This run uses the IHP SG13G2 PDK with a modified .lib file. The gates' delay, capacitance and power values were changed, so the results differ from those of the original IHP SG13G2. The other PDK files (.lef, .gds, wire RC) are unchanged.

## src/rtl/alu_pkg.sv

```systemverilog
// alu_pkg: shared types for the sequential ALU.
// Opcode enum, FSM state enum and op_is_sub() helper.
package alu_pkg;

  typedef enum logic [2:0] {
    OP_ADD = 3'd0,
    OP_ADC = 3'd1,
    OP_SUB = 3'd2,
    OP_SBC = 3'd3,
    OP_AND = 3'd4,
    OP_OR  = 3'd5,
    OP_XOR = 3'd6,
    OP_MUL = 3'd7
  } alu_op_t;

  typedef enum logic [1:0] {
    IDLE,
    MUL_RUN,
    MUL_DONE
  } alu_state_t;

  function automatic logic op_is_sub(
    input alu_op_t op
  );
    return (op == OP_SUB) || (op == OP_SBC);
  endfunction

endpackage

```

## src/rtl/alu_seq_mul.sv

```systemverilog
// alu_seq_mul: iterative shift-add multiplier, one bit per cycle.
// Ports: clk, reset, start, a, b -> done (last-iteration cycle), product.
`ifdef ALU_SEQ_MUL_EN
module alu_seq_mul #(
  parameter int DATA_BITS = 8,
  parameter int CNT_BITS  = $clog2(DATA_BITS) + 1
) (
  input  logic                   clk,
  input  logic                   reset,
  input  logic                   start,
  input  logic [DATA_BITS-1:0]   a,
  input  logic [DATA_BITS-1:0]   b,
  output logic                   done,
  output logic [2*DATA_BITS-1:0] product
);

  localparam int W = DATA_BITS;

  logic            busy;
  logic [CNT_BITS-1:0] cnt;
  logic [W-1:0]    mcand;
  logic [W-1:0]    mplier;
  // bit 0 of the partial product is always shifted out
  // before it is read, so it is never stored
  logic [2*W-1:1]  prod;
  logic [W:0]      sum;

  // product is the value after this cycle's iteration,
  // so the final result is usable in the done cycle
  always_comb begin
    sum = {1'b0, prod[2*W-1:W]}
        + (mplier[0] ? {1'b0, mcand} : '0);
    product = {sum, prod[W-1:1]};
    done = busy
        && (cnt == CNT_BITS'(W - 1));
  end

  always_ff @(posedge clk) begin
    if (reset) begin
      busy   <= 1'b0;
      cnt    <= '0;
      mcand  <= '0;
      mplier <= '0;
      prod   <= '0;
    end else if (start) begin
      busy   <= 1'b1;
      cnt    <= '0;
      mcand  <= a;
      mplier <= b;
      prod   <= '0;
    end else if (busy) begin
      prod   <= product[2*W-1:1];
      mplier <= mplier >> 1;
      cnt    <= cnt + CNT_BITS'(1);
      if (done) busy <= 1'b0;
    end
  end

endmodule
`endif

```

## src/rtl/alu_seq.sv

```systemverilog
// alu_seq: opcode ALU with start/ready request and out_valid strobe.
// Macro ALU_SEQ_MUL_EN enables the iterative MUL (op=7) and its FSM.
module alu_seq
  import alu_pkg::*;
#(
  parameter int DATA_BITS = 8
) (
  input  logic                 clk,
  input  logic                 reset,
  input  logic                 start,
  input  alu_op_t              op,
  input  logic [DATA_BITS-1:0] a,
  input  logic [DATA_BITS-1:0] b,
  input  logic                 cin,
  output logic                 ready,
  output logic                 out_valid,
  output logic [DATA_BITS-1:0] result,
  output logic                 cout,
  output logic                 zero,
  output logic                 neg,
  output logic                 ovf
);

  localparam int M = DATA_BITS - 1;

  logic [DATA_BITS-1:0] bb;
  logic [DATA_BITS-1:0] sc_res;
  logic [DATA_BITS:0]   sum;
  logic                 ci;
  logic                 sc_cout;
  logic                 sc_ovf;
  logic                 accept;

  assign accept = start && ready;

  // single-cycle datapath; op 7 here is the
  // illegal-op result when MUL is not built
  always_comb begin
    bb = op_is_sub(op) ? ~b : b;
    ci = (op == OP_ADC || op == OP_SBC)
       ? cin : (op == OP_SUB);
    sum = {1'b0, a} + {1'b0, bb}
        + {{DATA_BITS{1'b0}}, ci};
    sc_res  = '0;
    sc_cout = 1'b0;
    sc_ovf  = 1'b0;
    case (op)
      OP_ADD, OP_ADC, OP_SUB, OP_SBC: begin
        sc_res  = sum[M:0];
        sc_cout = sum[DATA_BITS];
        sc_ovf  = (a[M] == bb[M])
               && (sum[M] != a[M]);
      end
      OP_AND:  sc_res = a & b;
      OP_OR:   sc_res = a | b;
      OP_XOR:  sc_res = a ^ b;
      default: sc_ovf = 1'b1;
    endcase
  end

`ifdef ALU_SEQ_MUL_EN
  localparam int MUL_CNT_BITS =
    $clog2(DATA_BITS) + 1;

  alu_state_t             state;
  logic                   mul_start;
  logic                   mul_done;
  logic [2*DATA_BITS-1:0] mul_prod;

  assign mul_start = accept && (op == OP_MUL);

  alu_seq_mul #(
    .DATA_BITS (DATA_BITS),
    .CNT_BITS  (MUL_CNT_BITS)
  ) u_mul (
    .clk     (clk),
    .reset   (reset),
    .start   (mul_start),
    .a       (a),
    .b       (b),
    .done    (mul_done),
    .product (mul_prod)
  );

  always_ff @(posedge clk) begin
    if (reset) begin
      state     <= IDLE;
      ready     <= 1'b1;
      out_valid <= 1'b0;
      result    <= '0;
      cout      <= 1'b0;
      zero      <= 1'b0;
      neg       <= 1'b0;
      ovf       <= 1'b0;
    end else begin
      out_valid <= 1'b0;
      if (mul_start) begin
        state <= MUL_RUN;
        ready <= 1'b0;
      end else if (accept) begin
        state     <= IDLE;
        out_valid <= 1'b1;
        result    <= sc_res;
        cout      <= sc_cout;
        zero      <= ~|sc_res;
        neg       <= sc_res[M];
        ovf       <= sc_ovf;
      end else if (state == MUL_RUN
                   && mul_done) begin
        // outputs load on entry, so they are
        // visible during the MUL_DONE cycle
        state     <= MUL_DONE;
        ready     <= 1'b1;
        out_valid <= 1'b1;
        result    <= mul_prod[M:0];
        cout      <= 1'b0;
        zero      <= ~|mul_prod[M:0];
        neg       <= mul_prod[M];
        ovf       <= |mul_prod[2*DATA_BITS-1:DATA_BITS];
      end else if (state == MUL_DONE) begin
        state <= IDLE;
      end
    end
  end
`else
  assign ready = 1'b1;

  always_ff @(posedge clk) begin
    if (reset) begin
      out_valid <= 1'b0;
      result    <= '0;
      cout      <= 1'b0;
      zero      <= 1'b0;
      neg       <= 1'b0;
      ovf       <= 1'b0;
    end else begin
      out_valid <= accept;
      if (accept) begin
        result <= sc_res;
        cout   <= sc_cout;
        zero   <= ~|sc_res;
        neg    <= sc_res[M];
        ovf    <= sc_ovf;
      end
    end
  end
`endif

endmodule

```

## config.mk

```make
export PLATFORM = ihp-sg13g2
export DESIGN_NAME = alu_seq
export DESIGN_NICKNAME = d
export VERILOG_FILES = /design/src/rtl/alu_pkg.sv /design/src/rtl/alu_seq_mul.sv /design/src/rtl/alu_seq.sv
export SDC_FILE = /design/constraint.sdc
export NUM_CORES = 1
export LEC_CHECK = 0
export ABC_AREA = 1
export BUFFER_PORTS_ARGS = -buffer_cell sg13g2_buf_2
export CORE_UTILIZATION = 49
export CTS_CLUSTER_DIAMETER = 60
export DETAILED_ROUTE_END_ITERATION = 8
export HOLD_SLACK_MARGIN = 0.06
export LIB_FILES = /design/modified/sg13g2_stdcell_typ_1p20V_25C.lib
export PLACE_DENSITY = 0.85
export SLEW_MARGIN = 20
export SYNTH_ARGS = -nofsm -noshare
export SYNTH_HDL_FRONTEND = slang
export SYNTH_HIERARCHICAL = 1
export SYNTH_SLANG_ARGS = --single-unit
```

## constraint.sdc

```tcl
create_clock -name clk -period 0.84 [get_ports clk]
set_input_delay 0.126 -clock clk [delete_from_list [all_inputs] [get_ports clk]]
set_output_delay 0.126 -clock clk [all_outputs]
set_load 0.005 [all_outputs]
```

## ihp-sg13g2_excerpts/config.mk

```make
# From ihp-sg13g2/config.mk (excerpt)
# The design's config.mk overrides what is set with ?=.
export DONT_USE_CELLS += \
sg13g2_lgcp_1 \
sg13g2_sighold \
sg13g2_slgcp_1 \
sg13g2_dfrbp_2
export CORE_MARGIN ?= 17.5
export PLACE_DENSITY ?= 0.65
export MIN_ROUTING_LAYER    ?= Metal2
export MAX_ROUTING_LAYER    ?= Metal5
```

## ihp-sg13g2_excerpts/tech.lef

```lef
# From ihp-sg13g2/lef/sg13g2_tech.lef (excerpt)
LAYER Metal1
  TYPE ROUTING ;
  DIRECTION HORIZONTAL ;
  PITCH 0.42 ;
  WIDTH 0.16 ;
END Metal1
LAYER Metal2
  TYPE ROUTING ;
  DIRECTION VERTICAL ;
  PITCH 0.48 ;
  WIDTH 0.20 ;
END Metal2
LAYER Metal3
  TYPE ROUTING ;
  DIRECTION HORIZONTAL ;
  PITCH 0.42 ;
  WIDTH 0.20 ;
END Metal3
LAYER Metal4
  TYPE ROUTING ;
  DIRECTION VERTICAL ;
  PITCH 0.48 ;
  WIDTH 0.20 ;
END Metal4
LAYER Metal5
  TYPE ROUTING ;
  DIRECTION HORIZONTAL ;
  PITCH 0.42 ;
  WIDTH 0.20 ;
END Metal5
# From ihp-sg13g2/lef/sg13g2_stdcell.lef (excerpt)
SITE CoreSite
  CLASS CORE ;
  SIZE 0.48 BY 3.78 ;
END CoreSite
```

## ihp-sg13g2_excerpts/setRC.tcl

```tcl
# From ihp-sg13g2/setRC.tcl (excerpt)
# Resistance in kohm and capacitance in pF, per um of wire. Final timing uses extracted values instead.
set_layer_rc -layer Metal2 -resistance 2.53519E-03 -capacitance 1.69121E-04
set_layer_rc -layer Metal3 -resistance 1.54329E-03 -capacitance 1.82832E-04
set_layer_rc -layer Metal4 -resistance 6.31424E-04 -capacitance 1.66454E-04
set_layer_rc -layer Metal5 -resistance 6.84051E-04 -capacitance 8.57431E-05
set_wire_rc -signal -resistance 2.07259E-03 -capacitance 1.73072E-04
set_wire_rc -clock -resistance 2.48603E-03 -capacitance 1.44812E-04
```

## ihp-sg13g2_excerpts/modified/cells.lib

```liberty
/* Modified .lib (not the original IHP SG13G2 values) */
/* An excerpt, not the whole library; the values are the modified ones that the flow read. Cells:
   for some kinds of gate, the type with the most instances after synthesis of the first run. Some
   cells of the worst setup path after synthesis of the first run are included. Some of that path's
   arcs have their delay table, with only the index points near the path's slews and loads. The
   other tables are samples, cut to their first index points. Other cells, attributes and tables are
   omitted. */
/* /design/modified/sg13g2_stdcell_typ_1p20V_25C.lib (modified) */
library (sg13g2_stdcell_typ_1p20V_25C) {
  delay_model : table_lookup;
  capacitive_load_unit (1,pf);
  leakage_power_unit : "1pW";
  time_unit : "1ns";
  voltage_unit : "1V";
  nom_voltage : 1.2;
  power_lut_template (POWER_7x7ds1) {
    variable_1 : input_transition_time;
    variable_2 : total_output_net_capacitance;
  }
  lu_table_template (TIMING_DELAY_7x7ds1) {
    variable_1 : input_net_transition;
    variable_2 : total_output_net_capacitance;
  }
  power_lut_template (passive_POWER_7x1ds1) {
    variable_1 : input_transition_time;
  }
  cell (sg13g2_a21oi_1) {
    area : 9.072;
    cell_leakage_power : 70.9757;
    pin (Y) {
      direction : "output";
      function : "!((A1*A2)+B1)";
      max_capacitance : 0.3;
      timing () {
        related_pin : "A1";
        timing_sense : negative_unate;
        timing_type : combinational;
        cell_rise (TIMING_DELAY_7x7ds1) {
          index_1 ("0.0186, 0.0966");
          index_2 ("0.001, 0.0234, 0.039");
          values ( \
            "0.0445647, 0.169768, 0.255299", \
            "0.0690154, 0.200604, 0.286538" \
          );
        }
      }
      internal_power () {
        related_pin : "B1";
        rise_power (POWER_7x7ds1) {
          index_1 ("0.0186, 0.0966, 0.174");
          index_2 ("0.001, 0.0234, 0.039");
          values ( \
            "0.00213864, 0.00256534, 0.00252598", \
            "0.00208195, 0.00232801, 0.00237381", \
            "0.00222881, 0.00225501, 0.00231175" \
          );
        }
      }
    }
    pin (A1) {
      direction : "input";
      capacitance : 0.00253169;
      rise_capacitance : 0.00250817;
      fall_capacitance : 0.00255521;
    }
    pin (A2) {
      direction : "input";
      capacitance : 0.00256157;
      rise_capacitance : 0.00260049;
      fall_capacitance : 0.00252265;
    }
    pin (B1) {
      direction : "input";
      capacitance : 0.00241776;
      rise_capacitance : 0.00247699;
      fall_capacitance : 0.00235854;
    }
  }
  cell (sg13g2_buf_1) {
    area : 7.2576;
    cell_leakage_power : 55.1585;
    pin (X) {
      direction : "output";
      function : "A";
      max_capacitance : 0.3;
    }
    pin (A) {
      direction : "input";
      capacitance : 0.00228602;
      rise_capacitance : 0.00231566;
      fall_capacitance : 0.00225639;
    }
  }
  cell (sg13g2_buf_8) {
    area : 23.5872;
    pin (X) {
      direction : "output";
      function : "A";
      max_capacitance : 2.4;
      timing () {
        related_pin : "A";
        timing_sense : positive_unate;
        timing_type : combinational;
        cell_rise (TIMING_DELAY_7x7ds1) {
          index_1 ("0.0186, 0.0966");
          index_2 ("0.001, 0.1872, 0.312");
          values ( \
            "0.0340809, 0.0785137, 0.105273", \
            "0.0571439, 0.102294, 0.128962" \
          );
        }
      }
    }
    pin (A) {
      direction : "input";
      capacitance : 0.00865144;
      rise_capacitance : 0.00879594;
      fall_capacitance : 0.00850695;
    }
  }
  cell (sg13g2_dfrbpq_1) {
    area : 48.9888;
    cell_leakage_power : 321.625;
    pin (Q) {
      direction : "output";
      function : "IQ";
      max_capacitance : 0.3;
      timing () {
        related_pin : "CLK";
        timing_sense : non_unate;
        timing_type : rising_edge;
        cell_rise (TIMING_DELAY_7x7ds1) {
          index_1 ("0.0186, 0.0966, 0.174");
          index_2 ("0.001, 0.0234");
          values ( \
            "0.161001, 0.228203", \
            "0.199699, 0.267493", \
            "0.226139, 0.293807" \
          );
        }
      }
    }
    pin (CLK) {
      direction : "input";
      capacitance : 0.00227114;
      rise_capacitance : 0.00243487;
      fall_capacitance : 0.00208012;
      internal_power () {
        rise_power (passive_POWER_7x1ds1) {
          index_1 ("0.0186, 0.0966, 0.174");
          values ( \
            "0.0121515, 0.0117266, 0.0117556" \
          );
        }
      }
    }
    pin (D) {
      direction : "input";
      capacitance : 0.00116409;
      rise_capacitance : 0.00115581;
      fall_capacitance : 0.00117237;
    }
    pin (RESET_B) {
      direction : "input";
      capacitance : 0.00417106;
      rise_capacitance : 0.0041792;
      fall_capacitance : 0.00416427;
    }
    ff (IQ,IQN) {
      clear : "RESET_B'";
      clocked_on : "CLK";
      next_state : "D";
    }
  }
  cell (sg13g2_inv_1) {
    area : 5.4432;
    cell_leakage_power : 57.3329;
    pin (Y) {
      direction : "output";
      function : "!(A)";
      max_capacitance : 0.3;
    }
    pin (A) {
      direction : "input";
      capacitance : 0.00283878;
      rise_capacitance : 0.00289001;
      fall_capacitance : 0.00278755;
    }
  }
  cell (sg13g2_inv_4) {
    area : 10.8864;
    pin (Y) {
      direction : "output";
      function : "!(A)";
      max_capacitance : 1.2;
      timing () {
        related_pin : "A";
        timing_sense : negative_unate;
        timing_type : combinational;
        cell_fall (TIMING_DELAY_7x7ds1) {
          index_1 ("0.0186, 0.0966");
          index_2 ("0.001, 0.0936");
          values ( \
            "0.0123611, 0.0548069", \
            "0.024305, 0.0894345" \
          );
        }
      }
    }
    pin (A) {
      direction : "input";
      capacitance : 0.0111089;
      rise_capacitance : 0.0113081;
      fall_capacitance : 0.0109096;
    }
  }
  cell (sg13g2_nand2_1) {
    area : 7.2576;
    cell_leakage_power : 59.3093;
    pin (Y) {
      direction : "output";
      function : "!(A*B)";
      max_capacitance : 0.3;
      timing () {
        related_pin : "A";
        timing_sense : negative_unate;
        timing_type : combinational;
        cell_rise (TIMING_DELAY_7x7ds1) {
          index_1 ("0.0186, 0.0966, 0.174");
          index_2 ("0.001, 0.0234, 0.039");
          values ( \
            "0.0168113, 0.0642766, 0.096271", \
            "0.0323421, 0.0958396, 0.128975", \
            "0.0400927, 0.120848, 0.157941" \
          );
        }
      }
    }
    pin (A) {
      direction : "input";
      capacitance : 0.0026262;
      rise_capacitance : 0.00266415;
      fall_capacitance : 0.00258824;
    }
    pin (B) {
      direction : "input";
      capacitance : 0.00271009;
      rise_capacitance : 0.00281739;
      fall_capacitance : 0.00260278;
    }
  }
  cell (sg13g2_nor2_1) {
    area : 7.2576;
    cell_leakage_power : 37.3156;
    pin (Y) {
      direction : "output";
      function : "!(A+B)";
      max_capacitance : 0.3;
      internal_power () {
        related_pin : "B";
        rise_power (POWER_7x7ds1) {
          index_1 ("0.0186, 0.0966, 0.174");
          index_2 ("0.001, 0.0234, 0.039");
          values ( \
            "0.00300584, 0.00356805, 0.00357143", \
            "0.00289359, 0.00322721, 0.00327501", \
            "0.00310094, 0.00319745, 0.00322307" \
          );
        }
      }
    }
    pin (A) {
      direction : "input";
      capacitance : 0.00218929;
      rise_capacitance : 0.00216877;
      fall_capacitance : 0.00220981;
    }
    pin (B) {
      direction : "input";
      capacitance : 0.00210172;
      rise_capacitance : 0.00215479;
      fall_capacitance : 0.00204864;
    }
  }
  cell (sg13g2_nor2_2) {
    area : 10.8864;
    pin (Y) {
      direction : "output";
      function : "!(A+B)";
      max_capacitance : 0.3;
      timing () {
        related_pin : "B";
        timing_sense : negative_unate;
        timing_type : combinational;
        cell_rise (TIMING_DELAY_7x7ds1) {
          index_1 ("0.0186, 0.0966");
          index_2 ("0.001, 0.0234");
          values ( \
            "0.0186365, 0.0595903", \
            "0.0309509, 0.0799452" \
          );
        }
        cell_fall (TIMING_DELAY_7x7ds1) {
          index_1 ("0.0186, 0.0966");
          index_2 ("0.001, 0.0234, 0.039");
          values ( \
            "0.0118543, 0.0285662, 0.0390329", \
            "0.02318, 0.0522299, 0.065664" \
          );
        }
      }
    }
    pin (A) {
      direction : "input";
      capacitance : 0.00417839;
      rise_capacitance : 0.00414547;
      fall_capacitance : 0.00421131;
    }
    pin (B) {
      direction : "input";
      capacitance : 0.00403511;
      rise_capacitance : 0.00414081;
      fall_capacitance : 0.00392941;
    }
  }
  cell (sg13g2_nor2b_2) {
    area : 12.7008;
    pin (Y) {
      direction : "output";
      function : "!(A+!B_N)";
      max_capacitance : 0.6;
      timing () {
        related_pin : "A";
        timing_sense : negative_unate;
        timing_type : combinational;
        cell_fall (TIMING_DELAY_7x7ds1) {
          index_1 ("0.0186, 0.0966, 0.174");
          index_2 ("0.001, 0.0468, 0.078");
          values ( \
            "0.0120313, 0.0457271, 0.0673746", \
            "0.0235773, 0.0734472, 0.0968556", \
            "0.0296528, 0.094293, 0.121649" \
          );
        }
      }
    }
    pin (A) {
      direction : "input";
      capacitance : 0.00408359;
      rise_capacitance : 0.00419615;
      fall_capacitance : 0.00397104;
    }
    pin (B_N) {
      direction : "input";
      capacitance : 0.00192994;
      rise_capacitance : 0.00196201;
      fall_capacitance : 0.00189786;
    }
  }
  cell (sg13g2_nor3_1) {
    area : 9.072;
    pin (Y) {
      direction : "output";
      function : "!(A+B+C)";
      max_capacitance : 0.3;
      timing () {
        related_pin : "C";
        timing_sense : negative_unate;
        timing_type : combinational;
        cell_rise (TIMING_DELAY_7x7ds1) {
          index_1 ("0.0186, 0.0966");
          index_2 ("0.001, 0.0234");
          values ( \
            "0.032982, 0.153542", \
            "0.0479568, 0.171192" \
          );
        }
      }
    }
    pin (A) {
      direction : "input";
      capacitance : 0.00216791;
      rise_capacitance : 0.00213849;
      fall_capacitance : 0.00219731;
    }
    pin (B) {
      direction : "input";
      capacitance : 0.00217603;
      rise_capacitance : 0.00216911;
      fall_capacitance : 0.00218295;
    }
    pin (C) {
      direction : "input";
      capacitance : 0.00208711;
      rise_capacitance : 0.00214285;
      fall_capacitance : 0.00203136;
    }
  }
  cell (sg13g2_nor3_2) {
    area : 16.3296;
    pin (Y) {
      direction : "output";
      function : "!(A+B+C)";
      max_capacitance : 0.6;
      timing () {
        related_pin : "B";
        timing_sense : negative_unate;
        timing_type : combinational;
        cell_fall (TIMING_DELAY_7x7ds1) {
          index_1 ("0.0186, 0.0966");
          index_2 ("0.001, 0.0468, 0.078");
          values ( \
            "0.0155977, 0.0474227, 0.0682572", \
            "0.0318075, 0.0755454, 0.0978582" \
          );
        }
      }
    }
    pin (A) {
      direction : "input";
      capacitance : 0.00414698;
      rise_capacitance : 0.00409962;
      fall_capacitance : 0.00419434;
    }
    pin (B) {
      direction : "input";
      capacitance : 0.0041413;
      rise_capacitance : 0.00414011;
      fall_capacitance : 0.00414248;
    }
    pin (C) {
      direction : "input";
      capacitance : 0.00401173;
      rise_capacitance : 0.00413507;
      fall_capacitance : 0.00388839;
    }
  }
  cell (sg13g2_o21ai_1) {
    area : 9.072;
    cell_leakage_power : 70.9184;
    pin (Y) {
      direction : "output";
      function : "!((A1+A2)*B1)";
      max_capacitance : 0.3;
      timing () {
        related_pin : "A1";
        timing_sense : negative_unate;
        timing_type : combinational;
        cell_rise (TIMING_DELAY_7x7ds1) {
          index_1 ("0.0186, 0.0966");
          index_2 ("0.001, 0.0234");
          values ( \
            "0.0528048, 0.176665", \
            "0.0753252, 0.202265" \
          );
        }
      }
    }
    pin (A1) {
      direction : "input";
      capacitance : 0.00367499;
      rise_capacitance : 0.00377596;
      fall_capacitance : 0.00357402;
    }
    pin (A2) {
      direction : "input";
      capacitance : 0.00364125;
      rise_capacitance : 0.00384502;
      fall_capacitance : 0.00343749;
    }
    pin (B1) {
      direction : "input";
      capacitance : 0.0034985;
      rise_capacitance : 0.00359659;
      fall_capacitance : 0.00340041;
    }
  }
  cell (sg13g2_tiehi) {
    area : 7.2576;
    cell_leakage_power : 27.8717;
    pin (L_HI) {
      direction : "output";
      function : "1";
    }
  }
  cell (sg13g2_xnor2_1) {
    area : 14.5152;
    cell_leakage_power : 112.965;
    pin (Y) {
      direction : "output";
      function : "!(A^B)";
      max_capacitance : 0.3;
      timing () {
        related_pin : "A";
        timing_sense : non_unate;
        timing_type : combinational;
        cell_rise (TIMING_DELAY_7x7ds1) {
          index_1 ("0.0186, 0.0966");
          index_2 ("0.001, 0.0234");
          values ( \
            "0.0369893, 0.126762", \
            "0.0557177, 0.148636" \
          );
        }
      }
    }
    pin (A) {
      direction : "input";
      capacitance : 0.00522826;
      rise_capacitance : 0.00525913;
      fall_capacitance : 0.0051974;
    }
    pin (B) {
      direction : "input";
      capacitance : 0.00473213;
      rise_capacitance : 0.00475194;
      fall_capacitance : 0.00471232;
    }
  }
}
```

(results with the modified .lib)
* Yosys cells after proc, flatten, opt, wreduce, memory -nomap -nowiden
Cells that the tools add are included.
** Word-level totals
- Flip-flop bits (word level) :: 13
- Bits of input ports :: 23
- Output and inout port bits :: 14
- Logic and storage cells :: 33
** Operators by class
- Add/sub/neg operators :: 2
- Equal/unequal tests :: 8
- Muxes and demuxes :: 5
- Bitwise operators :: 4
- Reduce and logical (&&, ||, !) cells :: 8
** Operators with widths (count)
- one-hot mux 8 bit (4 select lines) :: 1
- adder 8 x 8 -> 9 bit :: 1
- adder 9 x 1 -> 9 bit :: 1
- == test 3 bit (second input constant) :: 3
- bitwise AND 8 bit :: 1
- two-way mux 8 bit :: 1
- inverter 8 bit :: 1
- OR 8 bit :: 1
- OR reduction 8 bit :: 1
- XOR 8 bit :: 1
- == test 3 x 2 -> 1 bit (second input constant) :: 2
- OR reduction 4 bit :: 1
- == test 3 x 1 -> 1 bit (second input constant) :: 1
- zero test 3 bit :: 1
- OR reduction 3 bit :: 1
- logical OR 1 bit :: 2
- two-way mux 1 bit :: 2
- one-hot mux 1 bit (2 select lines) :: 1
- == test 1 bit :: 1
- logical AND 1 bit :: 1
- zero test 1 bit :: 1
- inequality test 1 bit :: 1

* Longest topological paths before layout
Gate-level depths: netlist of the first run.
- Depth after elaboration :: 8
- Mapped depth :: 25
- Depth with buffers taken out :: 24

* Least setup slack after synthesis of the first run
No wires, ideal clock.
- Kind :: input -> register
- Start :: in op[1]
- End :: reg zero
- Setup time :: 118 ps
- Data arrival time :: 789 ps
- Required time :: 722 ps
- Setup slack :: -67 ps
- Stages :: 24
- Buffers on the path :: 1
- Path through :: inv_4 -> nor2_2 -> buf_8 -> nor2_2 -> nor3_1 -> nor3_2 -> nor2b_1 -> nor2b_2 -> nor2b_2 -> nor2b_2 -> nor2b_2 -> nor2b_2 -> nor2b_2 -> nor2b_2 -> nor2b_2 -> nor2b_2 -> nor2b_1 -> nor2b_2 -> nor2_1 -> nor2b_2 -> nor3_2 -> nor3_2 -> nor2b_1 -> nor2b_2
** Between the ends
- Cells in the longest elaborated chain, start to end :: 8
- Elaborated cells between the ends (all ways) :: 17
- Those cells by class :: add/sub: 2; eq/ne: 6; mux: 3; reduce/logical: 6
** Ends and longest elaborated chain
- from (decl) :: RTL line alu_seq.sv:11 : input alu_op_t op,
- == test 3 x 2 -> 1 bit (on tied branches)
- logical OR 1 bit :: RTL line alu_pkg.sv:25 : return (op == OP_SUB) || (op == OP_SBC);
- two-way mux 8 bit :: RTL line alu_seq.sv:39 : bb = op_is_sub(op) ? ~b : b;
- adder 8 x 8 -> 9 bit :: RTL line alu_seq.sv:42 : sum = {1'b0, a} + {1'b0, bb}
- adder 9 x 1 -> 9 bit :: RTL line alu_seq.sv:43 : + {{DATA_BITS{1'b0}}, ci};
- one-hot mux 8 bit (4 select lines) (*) :: RTL line alu_seq.sv:47 : case (op)
- OR reduction 8 bit (*) :: RTL line alu_seq.sv:141 : zero <= ~|sc_res;
- zero test 1 bit (*) :: RTL line alu_seq.sv:141
- to (signal assigned) :: RTL line alu_seq.sv:141
- to (decl) :: RTL line alu_seq.sv:19 : output logic zero,
Every way passes the cells marked *; elsewhere a longest branch is shown, timed or not.
A chain may end at the register's enable or synchronous reset.

* Final worst setup path of the first run
Same ends and word-level chain as after synthesis.

* The excerpt's cells in the synthesized netlist of the first run
** Instances and area
- nor2_1 :: count 37, area of all instances 268.5 µm²
- inv_1 :: count 36, area of all instances 196.0 µm²
- a21oi_1 :: count 26, area of all instances 235.9 µm²
- nor3_1 :: count 24, area of all instances 217.7 µm²
- xnor2_1 :: count 13, area of all instances 188.7 µm²
- nor2b_2 :: count 13, area of all instances 165.1 µm²
- nand2_1 :: count 13, area of all instances 94.3 µm²
- dfrbpq_1 :: count 12, area of all instances 587.9 µm²
- buf_1 :: count 5, area of all instances 36.3 µm²
- nor3_2 :: count 3, area of all instances 49.0 µm²
- nor2_2 :: count 3, area of all instances 32.7 µm²
- o21ai_1 :: count 2, area of all instances 18.1 µm²
- buf_8 :: count 1, area of all instances 23.6 µm²
- inv_4 :: count 1, area of all instances 10.9 µm²
- tiehi :: count 1, area of all instances 7.3 µm²
- other types (6) :: count 15, area of all instances 156.0 µm²
- all cells :: count 205, area of all instances 2287.9 µm²

* Slew, load and delay along the worst setup path after synthesis of the first run
No wires, ideal clock.
** Start of the path
- Kind :: input -> register
- Input arrival :: 0.1260 ns
** Arcs
- inv_4 :: pins A->Y, edges rise->fall, input slew 0.0000 ns, fanout 4, output load 0.0102 pF, arc delay 0.0132 ns, output arrival 0.1392 ns
- nor2_2 :: pins B->Y, edges fall->rise, input slew 0.0085 ns, fanout 1, output load 0.0088 pF, arc delay 0.0309 ns, output arrival 0.1701 ns
- buf_8 :: pins A->X, edges rise->rise, input slew 0.0313 ns, fanout 8, output load 0.0374 pF, arc delay 0.0466 ns, output arrival 0.2167 ns
- nor2_2 :: pins B->Y, edges rise->fall, input slew 0.0198 ns, fanout 2, output load 0.0041 pF, arc delay 0.0144 ns, output arrival 0.2310 ns
- nor3_1 :: pins C->Y, edges fall->rise, input slew 0.0120 ns, fanout 2, output load 0.0079 pF, arc delay 0.0689 ns, output arrival 0.2999 ns
- nor3_2 :: pins B->Y, edges rise->fall, input slew 0.0819 ns, fanout 3, output load 0.0078 pF, arc delay 0.0349 ns, output arrival 0.3348 ns
- nor2b_1 :: pins A->Y, edges fall->rise, input slew 0.0219 ns, fanout 1, output load 0.0042 pF, arc delay 0.0332 ns, output arrival 0.3680 ns
- nor2b_2 :: pins A->Y, edges rise->fall, input slew 0.0324 ns, fanout 2, output load 0.0062 pF, arc delay 0.0182 ns, output arrival 0.3862 ns
- nor2b_2 :: pins A->Y, edges fall->rise, input slew 0.0167 ns, fanout 2, output load 0.0058 pF, arc delay 0.0268 ns, output arrival 0.4130 ns
- nor2b_2 :: pins A->Y, edges rise->fall, input slew 0.0259 ns, fanout 2, output load 0.0062 pF, arc delay 0.0171 ns, output arrival 0.4300 ns
- nor2b_2 :: pins A->Y, edges fall->rise, input slew 0.0167 ns, fanout 2, output load 0.0071 pF, arc delay 0.0290 ns, output arrival 0.4590 ns
- nor2b_2 :: pins A->Y, edges rise->fall, input slew 0.0289 ns, fanout 2, output load 0.0062 pF, arc delay 0.0176 ns, output arrival 0.4766 ns
- nor2b_2 :: pins A->Y, edges fall->rise, input slew 0.0167 ns, fanout 2, output load 0.0071 pF, arc delay 0.0290 ns, output arrival 0.5055 ns
- nor2b_2 :: pins A->Y, edges rise->fall, input slew 0.0289 ns, fanout 2, output load 0.0062 pF, arc delay 0.0176 ns, output arrival 0.5231 ns
- nor2b_2 :: pins A->Y, edges fall->rise, input slew 0.0167 ns, fanout 2, output load 0.0071 pF, arc delay 0.0290 ns, output arrival 0.5521 ns
- nor2b_2 :: pins A->Y, edges rise->fall, input slew 0.0289 ns, fanout 3, output load 0.0063 pF, arc delay 0.0177 ns, output arrival 0.5697 ns
- nor2b_1 :: pins A->Y, edges fall->rise, input slew 0.0168 ns, fanout 1, output load 0.0042 pF, arc delay 0.0322 ns, output arrival 0.6019 ns
- nor2b_2 :: pins A->Y, edges rise->fall, input slew 0.0322 ns, fanout 4, output load 0.0081 pF, arc delay 0.0197 ns, output arrival 0.6217 ns
- nor2_1 :: pins B->Y, edges fall->rise, input slew 0.0185 ns, fanout 2, output load 0.0064 pF, arc delay 0.0402 ns, output arrival 0.6619 ns
- nor2b_2 :: pins A->Y, edges rise->fall, input slew 0.0422 ns, fanout 1, output load 0.0039 pF, arc delay 0.0180 ns, output arrival 0.6798 ns
- nor3_2 :: pins C->Y, edges fall->rise, input slew 0.0144 ns, fanout 2, output load 0.0063 pF, arc delay 0.0414 ns, output arrival 0.7212 ns
- nor3_2 :: pins B->Y, edges rise->fall, input slew 0.0463 ns, fanout 1, output load 0.0020 pF, arc delay 0.0222 ns, output arrival 0.7434 ns
- nor2b_1 :: pins A->Y, edges fall->rise, input slew 0.0130 ns, fanout 1, output load 0.0042 pF, arc delay 0.0315 ns, output arrival 0.7749 ns
- nor2b_2 :: pins A->Y, edges rise->fall, input slew 0.0321 ns, fanout 1, output load 0.0012 pF, arc delay 0.0142 ns, output arrival 0.7890 ns
** End of the path
- Data arrival time :: 0.7890 ns
- Required time :: 0.7218 ns
- Setup slack :: -0.0673 ns

(results with the modified .lib)
==> results of run 1 <==
## power by group
group / internal [uW] / total (uW) / switching, uW
clock network: 82.8 / 182 / 99.4
registers: 904 / 914 / 10.6
logic: 377 / 650 / 273
total: 1360 / 1750 / 383
## worst register-to-register path, stage by stage (launching register included)
cell and delay, ns:
dfrbpq_1 0.19, a22oi_1 0.08, nor2b_1 0.06, nor2_1 0.02
## per-stage QoR
step	area [um2]	utilization, %	hold WS [ns]	setup TNS [ns]
3_3_place_gp	3080	70.7	0.224	-0.949
3_5_place_dp	3080	70.7	0.224	-1.50
6_report	3260	74.8	0.123	-0.634
4_1_cts	3200	73.6	0.120	-0.532
5_1_grt	3260	74.8	0.114	-1.25
2_1_floorplan	2400	-	0.174	-0.272
## what timing repair did
action                                  4_1_cts  5_1_grt
setup buffers                                 4        1
gates cloned                                  0        0
pin swaps                                     4        3
endpoints found under the setup margin        7       10
hold endpoints to repair                      0        0
hold buffers                                  0        0
resized for setup                             9        9
## cell type report
type                            count  area share (%)
Clock buffer                        3           0.836
Inverter                           37            6.58
Multi-Input combinational cell    149            46.7
Sequential cell                    12            18.1
Tie cell                           13            2.90
Timing Repair Buffer               97            24.9
## path summary, 6_finish.rpt
check | slack (ns) | to | depth (start not counted) | startpoint
max | -0.11 | zero | 22 | op[1]
min | 0.12 | ovf | 2 | reset
max reg2reg | 0.38 | ovf | 3 | ovf
min reg2reg | 0.26 | result[5] | 2 | result[5]
## logic make-up after synthesis
group | share of synthesized area, %
XOR/XNOR | 8.25
AND/OR/NAND/NOR | 42.5
AO/OA/AOI/OAI | 11.6
flip-flops | 25.7
other | 0.317
buffers and inverters | 11.7
## state kept, by name, summed over array words and instances, names as in the netlist
name,flops
result,8
ovf,1
zero,1
out_valid,1
cout,1
## per-layer routing
| layer | vias to the layer above | global-route usage [%] | wire (um) |
|---|---|---|---|
| Metal1 | 848 | - | - |
| Metal2 | 631 | 21.0 | 3230 |
| Metal4 | 0 | 0 | 198 |
| Metal5 | - | 0 | 0 |
| Metal3 | 40 | 9.44 | 1890 |
## cell usage after synthesis, drive strengths merged
cell    number  area (um2)
dfrbpq      12         588
tiehi        1        7.26
buf          6        59.9
a22oi        1        10.8
inv         37         207
nor4         2        32.7
a21oi       26         236
nor3        27         267
nor2        40         301
o21ai        2        18.1
nor2b       23         256
nand2b       1        9.07
nand2       13        94.3
nand3b       1        12.7
xnor2       13         189
==> flow_metrics.py, run 1 <==
metrics = {
    "clock_tree": {
        "cts_buffers": 3,
        "h-tree-depth": 1,
        "cts_root_buf": "buf_2",
        "cts_tree": "done",
        "clk_path_buf_depth": 2,
        "cts.clk_slew.worst_paths_ns": 0.03,
        "clock_latency_ns": 0.10,
        "clock-sinks": 12,
    },
    "timing": {
        "fmaxAchievable_ghz": 1.05,
        "hold_viol_final": 0,
        "worst_pin_slew_ns": 0.103,
        "max-slew-margin-rel_pct": 95.9,
        "finalCritPeriodShare_pct": 114,
        "clock_skew_ns": 0,
        "drv_fanout": 0,
        "maxSlewViolCount": 0,
        "setup_viol": 7,
        "fin_crit_ns": 0.954,
        "setup_ws_ns": -0.114,
        "rsz0062_at_grt": "yes",
    },
    "grt": {
        "grt_pass1_vias": 1500,
        "grt-ovfl-total": 0,
        "antenna_found_initial": 0,
        "grt_pass1_wl_mm": 8.78,
        "grt_use_total_pct": 7.21,
        "grt_max_degree": 9,
    },
    "final_layout": {
        "drive_above_1_share_pct": 25.7,
        "finalNetCount": 336,
        "multi_input_area_mm2": 0.00152,
        "stdcell_count": 311,
        "layout_commonest_cell": "buf_1",
        "ff_latch_area_um2": 588,
        "final_cell_mix": "58 x buf_1, 41 x buf_2, 36 x inv_1",
        "antennaDiodeCount": 0,
        "n_fill_cell": 229,
        "syn_to_final_growth_pct": 42.3,
    },
    "flow_run": {
        "maxCapViolCount": 0,
    },
    "setup_path": {
        "path_cells": "buf_16 -> inv_8 -> nor2_2 -> xnor2_1 -> xnor2_1 -> nor2b_2 -> nor2b_2 -> nor2b_2 -> nor2b_2 -> nor2b_2 -> nor2b_2 -> nor2b_2 -> nor2b_2 -> nor2b_2 -> nor2b_2 -> nor2b_2 -> nor3_2 -> nor2b_2 -> nand2_2 -> nor3_2 -> nor2b_1 -> nor2b_2",
        "crit_buf_inv": 2,
        "cp-start-kind": "input port",
        "crit_arrival_ns": 0.94,
        "required_ns": 0.82,
        "crit_type": "input port to flip-flop",
        "end_kind": "flip-flop",
        "crit_slowest_cell": "xnor2_1",
        "crit_top_cell": "nor2b_2",
        "critPathTopFamily": "simple AND/OR/NAND/NOR gates",
        "cp_max_fo": 4,
        "max_stage_delay_ns": 0.08,
    },
    "floorplan": {
        "dieWidth_um": 103,
        "die_h_um": 103,
        "tap_cells": 0,
        "start_util_pct": 52.6,
        "die_area_mm2": 0.0107,
        "io_pins": 37,
        "rows": 17,
        "core_mm2": 0.00435,
    },
    "detailed_routing": {
        "drt-total-wl_mm": 5.32,
        "vias": 1519,
        "drtIter0Drc": 169,
        "drc": 0,
        "via_per_inst": 4.88,
        "ant_nets": 0,
        "routedWlPerCell_um": 17.1,
        "dr.pass1.iters": 4,
    },
    "yosys": {
        "ys_ff_latch": 12,
        "yosysWarnings": 3,
        "synthesis.area_mm2": 0.00229,
        "syn_avg_cell_area_um2": 11.2,
        "synthCells": 205,
        "ys_seq_area_share_pct": 25.7,
        "synth_cell_types": 21,
    },
    "place": {
        "gp_congestion": 0.493,
        "post-place-ws_ns": -0.231,
        "port_buffers": 35,
        "placedCellCount": 303,
        "dp_hpwl_mm": 4.34,
    },
    "status": {
        "status": "complete, but fails checks",
        "violations": "setup timing",
    },
    "pwr": {
        "p_per_area_mw_per_mm2": 537,
        "power_uw": 1750,
        "p_leak_uw": 0.0439,
        "ir_worst_vdd_mv": 4.45,
    },
    "min_path": {
        "hp-class": "input port to flip-flop",
    },
}
Note: power is estimated with default switching activity, not from simulation.
==> inputs of run 2 (changes only) <==
--- a/config.mk
+++ b/config.mk
@@ -8,11 +8,13 @@
 export ABC_AREA = 1
 export BUFFER_PORTS_ARGS = -buffer_cell sg13g2_buf_2
 export CORE_UTILIZATION = 49
+export CTS_BUF_LIST = sg13g2_buf_16
 export CTS_CLUSTER_DIAMETER = 60
 export DETAILED_ROUTE_END_ITERATION = 8
 export HOLD_SLACK_MARGIN = 0.06
 export LIB_FILES = /design/modified/sg13g2_stdcell_typ_1p20V_25C.lib
-export PLACE_DENSITY = 0.85
+export PLACE_DENSITY = 0.82
+export RECOVER_POWER = 100
 export SLEW_MARGIN = 20
 export SYNTH_ARGS = -nofsm -noshare
 export SYNTH_HDL_FRONTEND = slang
(results with the modified .lib)
==> run 2 against run 1 <==
The run still ends with setup timing unresolved. Wire length grew 20%. Core utilization increased by 6.3 points. Critical path depth unchanged. Via count is 12% higher. Worst hold slack better by 0.032 ns. Sequential share of layout area decreased by 1.4 points. Global-route usage increased by 0.74 points. Clock skew did not move. First-iteration DRC count fell by 3.0%. Fmax down 8.8%. Count of clock-buffer cells in the layout is the same. Final cell count is 3.2% higher. Critical path type unchanged.
==> flow_metrics.py, run 2 (synthesis gave the netlist of run 1 again) <==
metrics = {
    "place": {
        "post-place-ws_ns": -0.239,
        "port_buffers": 35,
        "gp_congestion": 0.505,
        "dp_hpwl_mm": 4.56,
    },
    "status": {
        "violations": "setup timing",
        "status": "complete, but fails checks",
    },
    "timing": {
        "finalCritPeriodShare_pct": 125,
        "hold_viol_final": 0,
        "max-slew-margin-rel_pct": 95.5,
        "setup_viol": 8,
        "setup_ws_ns": -0.206,
        "fin_crit_ns": 1.05,
        "rsz0062_at_grt": "yes",
        "maxSlewViolCount": 0,
        "worst_pin_slew_ns": 0.112,
        "worst_hold_slack_ns": 0.155,
        "fmaxAchievable_ghz": 0.956,
        "drv_fanout": 0,
        "clock_skew_ns": 0,
    },
    "flow_run": {
        "maxCapViolCount": 0,
    },
    "grt": {
        "grt_use_total_pct": 7.96,
        "grt_pass1_wl_mm": 9.55,
        "grt-ovfl-total": 0,
        "antenna_found_initial": 0,
        "grt_max_degree": 9,
        "grt_pass1_vias": 1579,
    },
    "setup_path": {
        "crit_arrival_ns": 1.00,
        "max_stage_delay_ns": 0.07,
        "cp-start-kind": "input port",
        "cp_max_fo": 4,
        "crit_type": "input port to flip-flop",
        "path_cells": "buf_16 -> inv_8 -> nor2_2 -> buf_2 -> buf_8 -> xnor2_1 -> xnor2_1 -> nor2b_2 -> nor2b_2 -> nor2b_2 -> nor2b_2 -> nor2b_2 -> nor2b_2 -> nor2b_2 -> nor2b_2 -> nor2b_2 -> nor3_2 -> nor2b_2 -> nand2_2 -> nor3_2 -> nor2b_2 -> nor2b_2",
        "end_kind": "flip-flop",
        "crit_top_cell": "nor2b_2",
        "reg2reg_slack_ns": 0.38,
        "crit_slowest_cell": "xnor2_1",
        "rr_worst_depth": 3,
        "rr_endpoint": "zero",
        "r2r_start": "zero",
        "required_ns": 0.79,
    },
    "detailed_routing": {
        "drc": 0,
        "via_per_inst": 5.29,
        "ant_nets": 0,
        "dr.pass1.iters": 4,
        "drt-total-wl_mm": 6.38,
        "vias": 1699,
        "routedWlPerCell_um": 19.9,
        "drtIter0Drc": 164,
    },
    "final_layout": {
        "antennaDiodeCount": 0,
        "top_register": "result",
        "layout_commonest_cell": "buf_1",
        "syn_to_final_growth_pct": 54.3,
        "drive_above_1_share_pct": 24.9,
        "final_cell_mix": "82 x buf_1, 36 x inv_1, 31 x nor2_1",
        "finalNetCount": 346,
        "largest_reg_flops": 8,
    },
    "pwr": {
        "pwr-share-seq_pct": 38.5,
        "p_per_area_mw_per_mm2": 676,
        "p_leak_uw": 0.0403,
        "switchingPower_uw": 477,
        "clock_power_share_pct": 31.7,
        "comb_power_share_pct": 29.8,
        "ir_worst_vdd_mv": 6.60,
        "p_sw_share_pct": 20.0,
        "intPower_uw": 1910,
    },
    "floorplan": {
        "core_mm2": 0.00435,
        "io_pins": 37,
        "die_area_mm2": 0.0107,
        "start_util_pct": 52.6,
        "tap_cells": 0,
        "die_h_um": 103,
        "dieWidth_um": 103,
        "rows": 17,
    },
    "clock_tree": {
        "cts_tree": "done",
        "clock-sinks": 12,
        "clk_path_buf_depth": 2,
        "cts_root_buf": "buf_16",
        "cts.clk_slew.worst_paths_ns": 0.01,
        "clock_latency_ns": 0.07,
        "h-tree-depth": 1,
        "cts_buffers": 3,
        "ctsHoldBuffers": 0,
    },
    "min_path": {
        "hold_path_end": "ovf",
        "hp-class": "input port to flip-flop",
        "hold_start": "reset",
        "hold_depth": 2,
    },
}
## run 2: per-stage QoR
step           area (um2)  setup TNS, ns  cells  utilization (%)  power, uW
2_1_floorplan        2400         -0.272    217                -       1290
6_report             3530          -1.12    321             81.2       2390
5_1_grt              3530          -1.77    321             81.2       2480
4_1_cts              3400         -0.809    316             78.1       2330
3_3_place_gp         3100          -1.16    307             71.3       1490
3_5_place_dp         3100          -1.63    307             71.3       1520
## run 2: worst max-delay path by stage
stage	from	to	slack, ns	cells after the start
3_3_place_gp	op[1]	zero	-0.17	18
2_1_floorplan	op[1]	zero	-0.06	22
3_5_place_dp	op[1]	zero	-0.24	21
6_report	op[1]	zero	-0.21	22
4_1_cts	op[1]	zero	-0.14	21
5_1_grt	op[1]	zero	-0.28	22
## run 2: repair_timing
| action | CTS | global route |
|---|---|---|
| setup buffers | 6 | 6 |
| setup endpoints to repair | 9 | 10 |
| resized for setup | 20 | 18 |
| pin swaps | 11 | 13 |
| endpoints found under the hold margin | 0 | 0 |
## run 2: power groups by stage
stage          combinational (uW)  clock [uW]  sequential (uW)
2_1_floorplan                 370           0              922
3_3_place_gp                  571           0              921
3_5_place_dp                  595           0              923
4_1_cts                       647         759              921
5_1_grt                       779         783              922
6_report                      710         756              920
## run 2: metal layers
| metal | vias to the layer above | global-route usage [%] | wire length (um) |
|---|---|---|---|
| Metal5 | - | 0 | 0 |
| Metal4 | 0 | 0.320 | 635 |
| Metal3 | 99 | 10.5 | 2220 |
| Metal2 | 733 | 22.7 | 3520 |
| Metal1 | 867 | - | - |
## run 2: cell type report
cell class                      count  area (um2)
Sequential cell                    12         588
Multi-Input combinational cell    149        1600
Timing Repair Buffer              107         902
Fill cell                         191         818
Inverter                           37         214
Clock buffer                        3         136
Tie cell                           13        94.3
## run 2: critical path, delay by kind of cell
family	cells	cell delay, ns
XOR/XNOR	2	0.13
buffers and inverters	4	0.14
AND/OR/NAND/NOR	16	0.57
==> inputs of run 3 (changes only) <==
--- a/config.mk
+++ b/config.mk
@@ -7,13 +7,13 @@
 export LEC_CHECK = 0
 export ABC_AREA = 1
 export BUFFER_PORTS_ARGS = -buffer_cell sg13g2_buf_2
-export CORE_UTILIZATION = 49
+export CORE_UTILIZATION = 50
 export CTS_BUF_LIST = sg13g2_buf_16
 export CTS_CLUSTER_DIAMETER = 60
 export DETAILED_ROUTE_END_ITERATION = 8
 export HOLD_SLACK_MARGIN = 0.06
 export LIB_FILES = /design/modified/sg13g2_stdcell_typ_1p20V_25C.lib
-export PLACE_DENSITY = 0.82
+export PLACE_DENSITY = 0.83
 export RECOVER_POWER = 100
 export SLEW_MARGIN = 20
 export SYNTH_ARGS = -nofsm -noshare
(results with the modified .lib)
==> run 3 against run 2 <==
The flow still finishes with violations (setup timing). Die area decreased by 1.3%. Worst hold slack improved by 0.0034 ns. First-iteration DRC count decreased by 3.7%. Flip-flop and latch count unchanged. Wire length increased by 1.7%. Clock skew unchanged. Final area decreased by 0.41%. Clock power increased by 1%. Power increased by 0.64%. Critical path type unchanged. Critical endpoint unchanged.
==> flow_metrics.py, run 3 (synthesis gave the netlist of run 1 again) <==
metrics = {
    "pwr": {
        "comb_power_share_pct": 29.8,
        "clock_power_share_pct": 31.8,
        "p_sw_share_pct": 20.3,
        "pwr-share-seq_pct": 38.3,
        "switchingPower_uw": 487,
        "p_leak_uw": 0.0401,
        "p_per_area_mw_per_mm2": 683,
        "ir_worst_vdd_mv": 5.08,
        "intPower_uw": 1920,
        "power_uw": 2400,
    },
    "min_path": {
        "hp-class": "input port to flip-flop",
    },
    "clock_tree": {
        "cts_buffers": 3,
        "cts_tree": "done",
        "cts.clk_slew.worst_paths_ns": 0.01,
        "clock-sinks": 12,
        "ctsHoldBuffers": 0,
        "cts_root_buf": "buf_16",
        "h-tree-depth": 1,
        "clock_latency_ns": 0.07,
        "clk_path_buf_depth": 2,
    },
    "final_layout": {
        "final_cell_mix": "83 x buf_1, 36 x inv_1, 31 x nor2_1",
        "finalNetCount": 350,
        "ff_latch_area_um2": 588,
        "multi_input_area_mm2": 0.00158,
        "drive_above_1_share_pct": 24.3,
        "n_fill_cell": 183,
        "top_register": "result",
        "stdcell_area_mm2": 0.00352,
        "syn_to_final_growth_pct": 53.7,
        "antennaDiodeCount": 0,
        "layout_commonest_cell": "buf_1",
        "largest_reg_flops": 8,
    },
    "timing": {
        "maxSlewViolCount": 0,
        "worst_pin_slew_ns": 0.122,
        "finalCritPeriodShare_pct": 123,
        "worst_hold_slack_ns": 0.159,
        "drv_fanout": 0,
        "fmaxAchievable_ghz": 0.966,
        "fin_crit_ns": 1.03,
        "setup_viol": 9,
        "setup_ws_ns": -0.195,
        "max-slew-margin-rel_pct": 95.2,
        "rsz0062_at_grt": "yes",
        "clock_skew_ns": 0,
        "hold_viol_final": 0,
    },
    "detailed_routing": {
        "wl_metal3_mm": 2.23,
        "dr.pass1.iters": 4,
        "via_per_inst": 5.40,
        "wl_metal2_mm": 3.42,
        "vias": 1756,
        "wl_metal4_um": 835,
        "drc": 0,
        "ant_nets": 0,
        "drt-total-wl_mm": 6.49,
        "drtIter0Drc": 158,
        "routedWlPerCell_um": 20.0,
    },
    "place": {
        "dp_hpwl_mm": 4.19,
        "gp_congestion": 0.514,
        "port_buffers": 35,
        "placed_area_mm2": 0.00307,
    },
    "grt": {
        "grt-ovfl-total": 0,
        "grt_pass1_vias": 1652,
        "grt_max_degree": 9,
        "grt_use_total_pct": 8.50,
        "grt_pass1_wl_mm": 10.2,
        "antenna_found_initial": 0,
    },
    "floorplan": {
        "rows": 17,
        "start_util_pct": 53.0,
        "die_area_mm2": 0.0105,
        "die_h_um": 103,
        "io_pins": 37,
        "tap_cells": 0,
        "dieWidth_um": 103,
        "core_mm2": 0.00432,
    },
    "setup_path": {
        "reg2reg_slack_ns": 0.40,
        "end_kind": "flip-flop",
        "crit_arrival_ns": 0.99,
        "cp-start-kind": "input port",
        "crit_type": "input port to flip-flop",
        "required_ns": 0.79,
        "cp_max_fo": 4,
    },
    "status": {
        "violations": "setup timing",
        "status": "complete, but fails checks",
    },
    "flow_run": {
        "maxCapViolCount": 0,
    },
}
run 3: final cells by class:
| cell class | count | share of cell area (%) |
|---|---|---|
| inverters | 37 | 6.09 |
| multi-input cells | 149 | 44.8 |
| tie cells | 13 | 2.68 |
| clock buffers | 3 | 3.87 |
| repair buffers | 111 | 25.8 |
| flip-flops and latches | 12 | 16.7 |
run 3: repair_timing:
action | CTS | global route
pin swaps | 10 | 19
setup buffers | 14 | 8
setup endpoints to repair | 7 | 10
cloned | 0 | 0
gates resized for setup | 12 | 22
run 3: path summary, 6_finish.rpt:
| check | start | endpoint | cells past startpoint |
|---|---|---|---|
| max | op[1] | zero | 18 |
| max reg2reg | result[4] | result[4] | 2 |
| min | reset | ovf | 2 |
| min reg2reg | result[5] | result[5] | 2 |
run 3: through the flow:
step                      utilization, %  setup TNS [ns]  cells  setup WS [ns]
after floorplan                        -          -0.272    217        -0.0634
after global placement              71.0           -1.11    302         -0.174
after detailed placement            71.0           -1.44    302         -0.207
after CTS                           78.5          -0.797    319         -0.129
after global routing                81.4           -2.13    325         -0.287
final                               81.4           -1.34    325         -0.195
run 3: critical path, cell delays in order:
cell and delay [ns]:
buf_16 0.03, inv_8 0.01, nor2_2 0.05, buf_2 0.05, buf_1 0.05, xnor2_1 0.08
xnor2_1 0.10, nor2b_2 0.08, buf_1 0.04, nor3_1 0.02, nand2b_1 0.08, nor2_2 0.04
nand2_2 0.04, nor3_2 0.06, nand2_2 0.04, nor3_2 0.04, nor2b_2 0.02, nor2b_2 0.02
run 3: power groups by stage:
| stage | registers [uW] | logic, uW | clock network, uW |
|---|---|---|---|
| after CTS | 922 | 641 | 767 |
| after floorplan | 922 | 370 | 0 |
| after global routing | 924 | 792 | 788 |
| final | 921 | 717 | 764 |
| after detailed placement | 923 | 579 | 0 |
| after global placement | 921 | 565 | 0 |
run 3: routing by layer:
metal   vias up  share of wire, %  GRT usage, %
Metal5        -                 0             0
Metal4        0                13          1.76
Metal3      118                34          10.6
Metal2      758                53          23.8
Metal1      880                 -             -
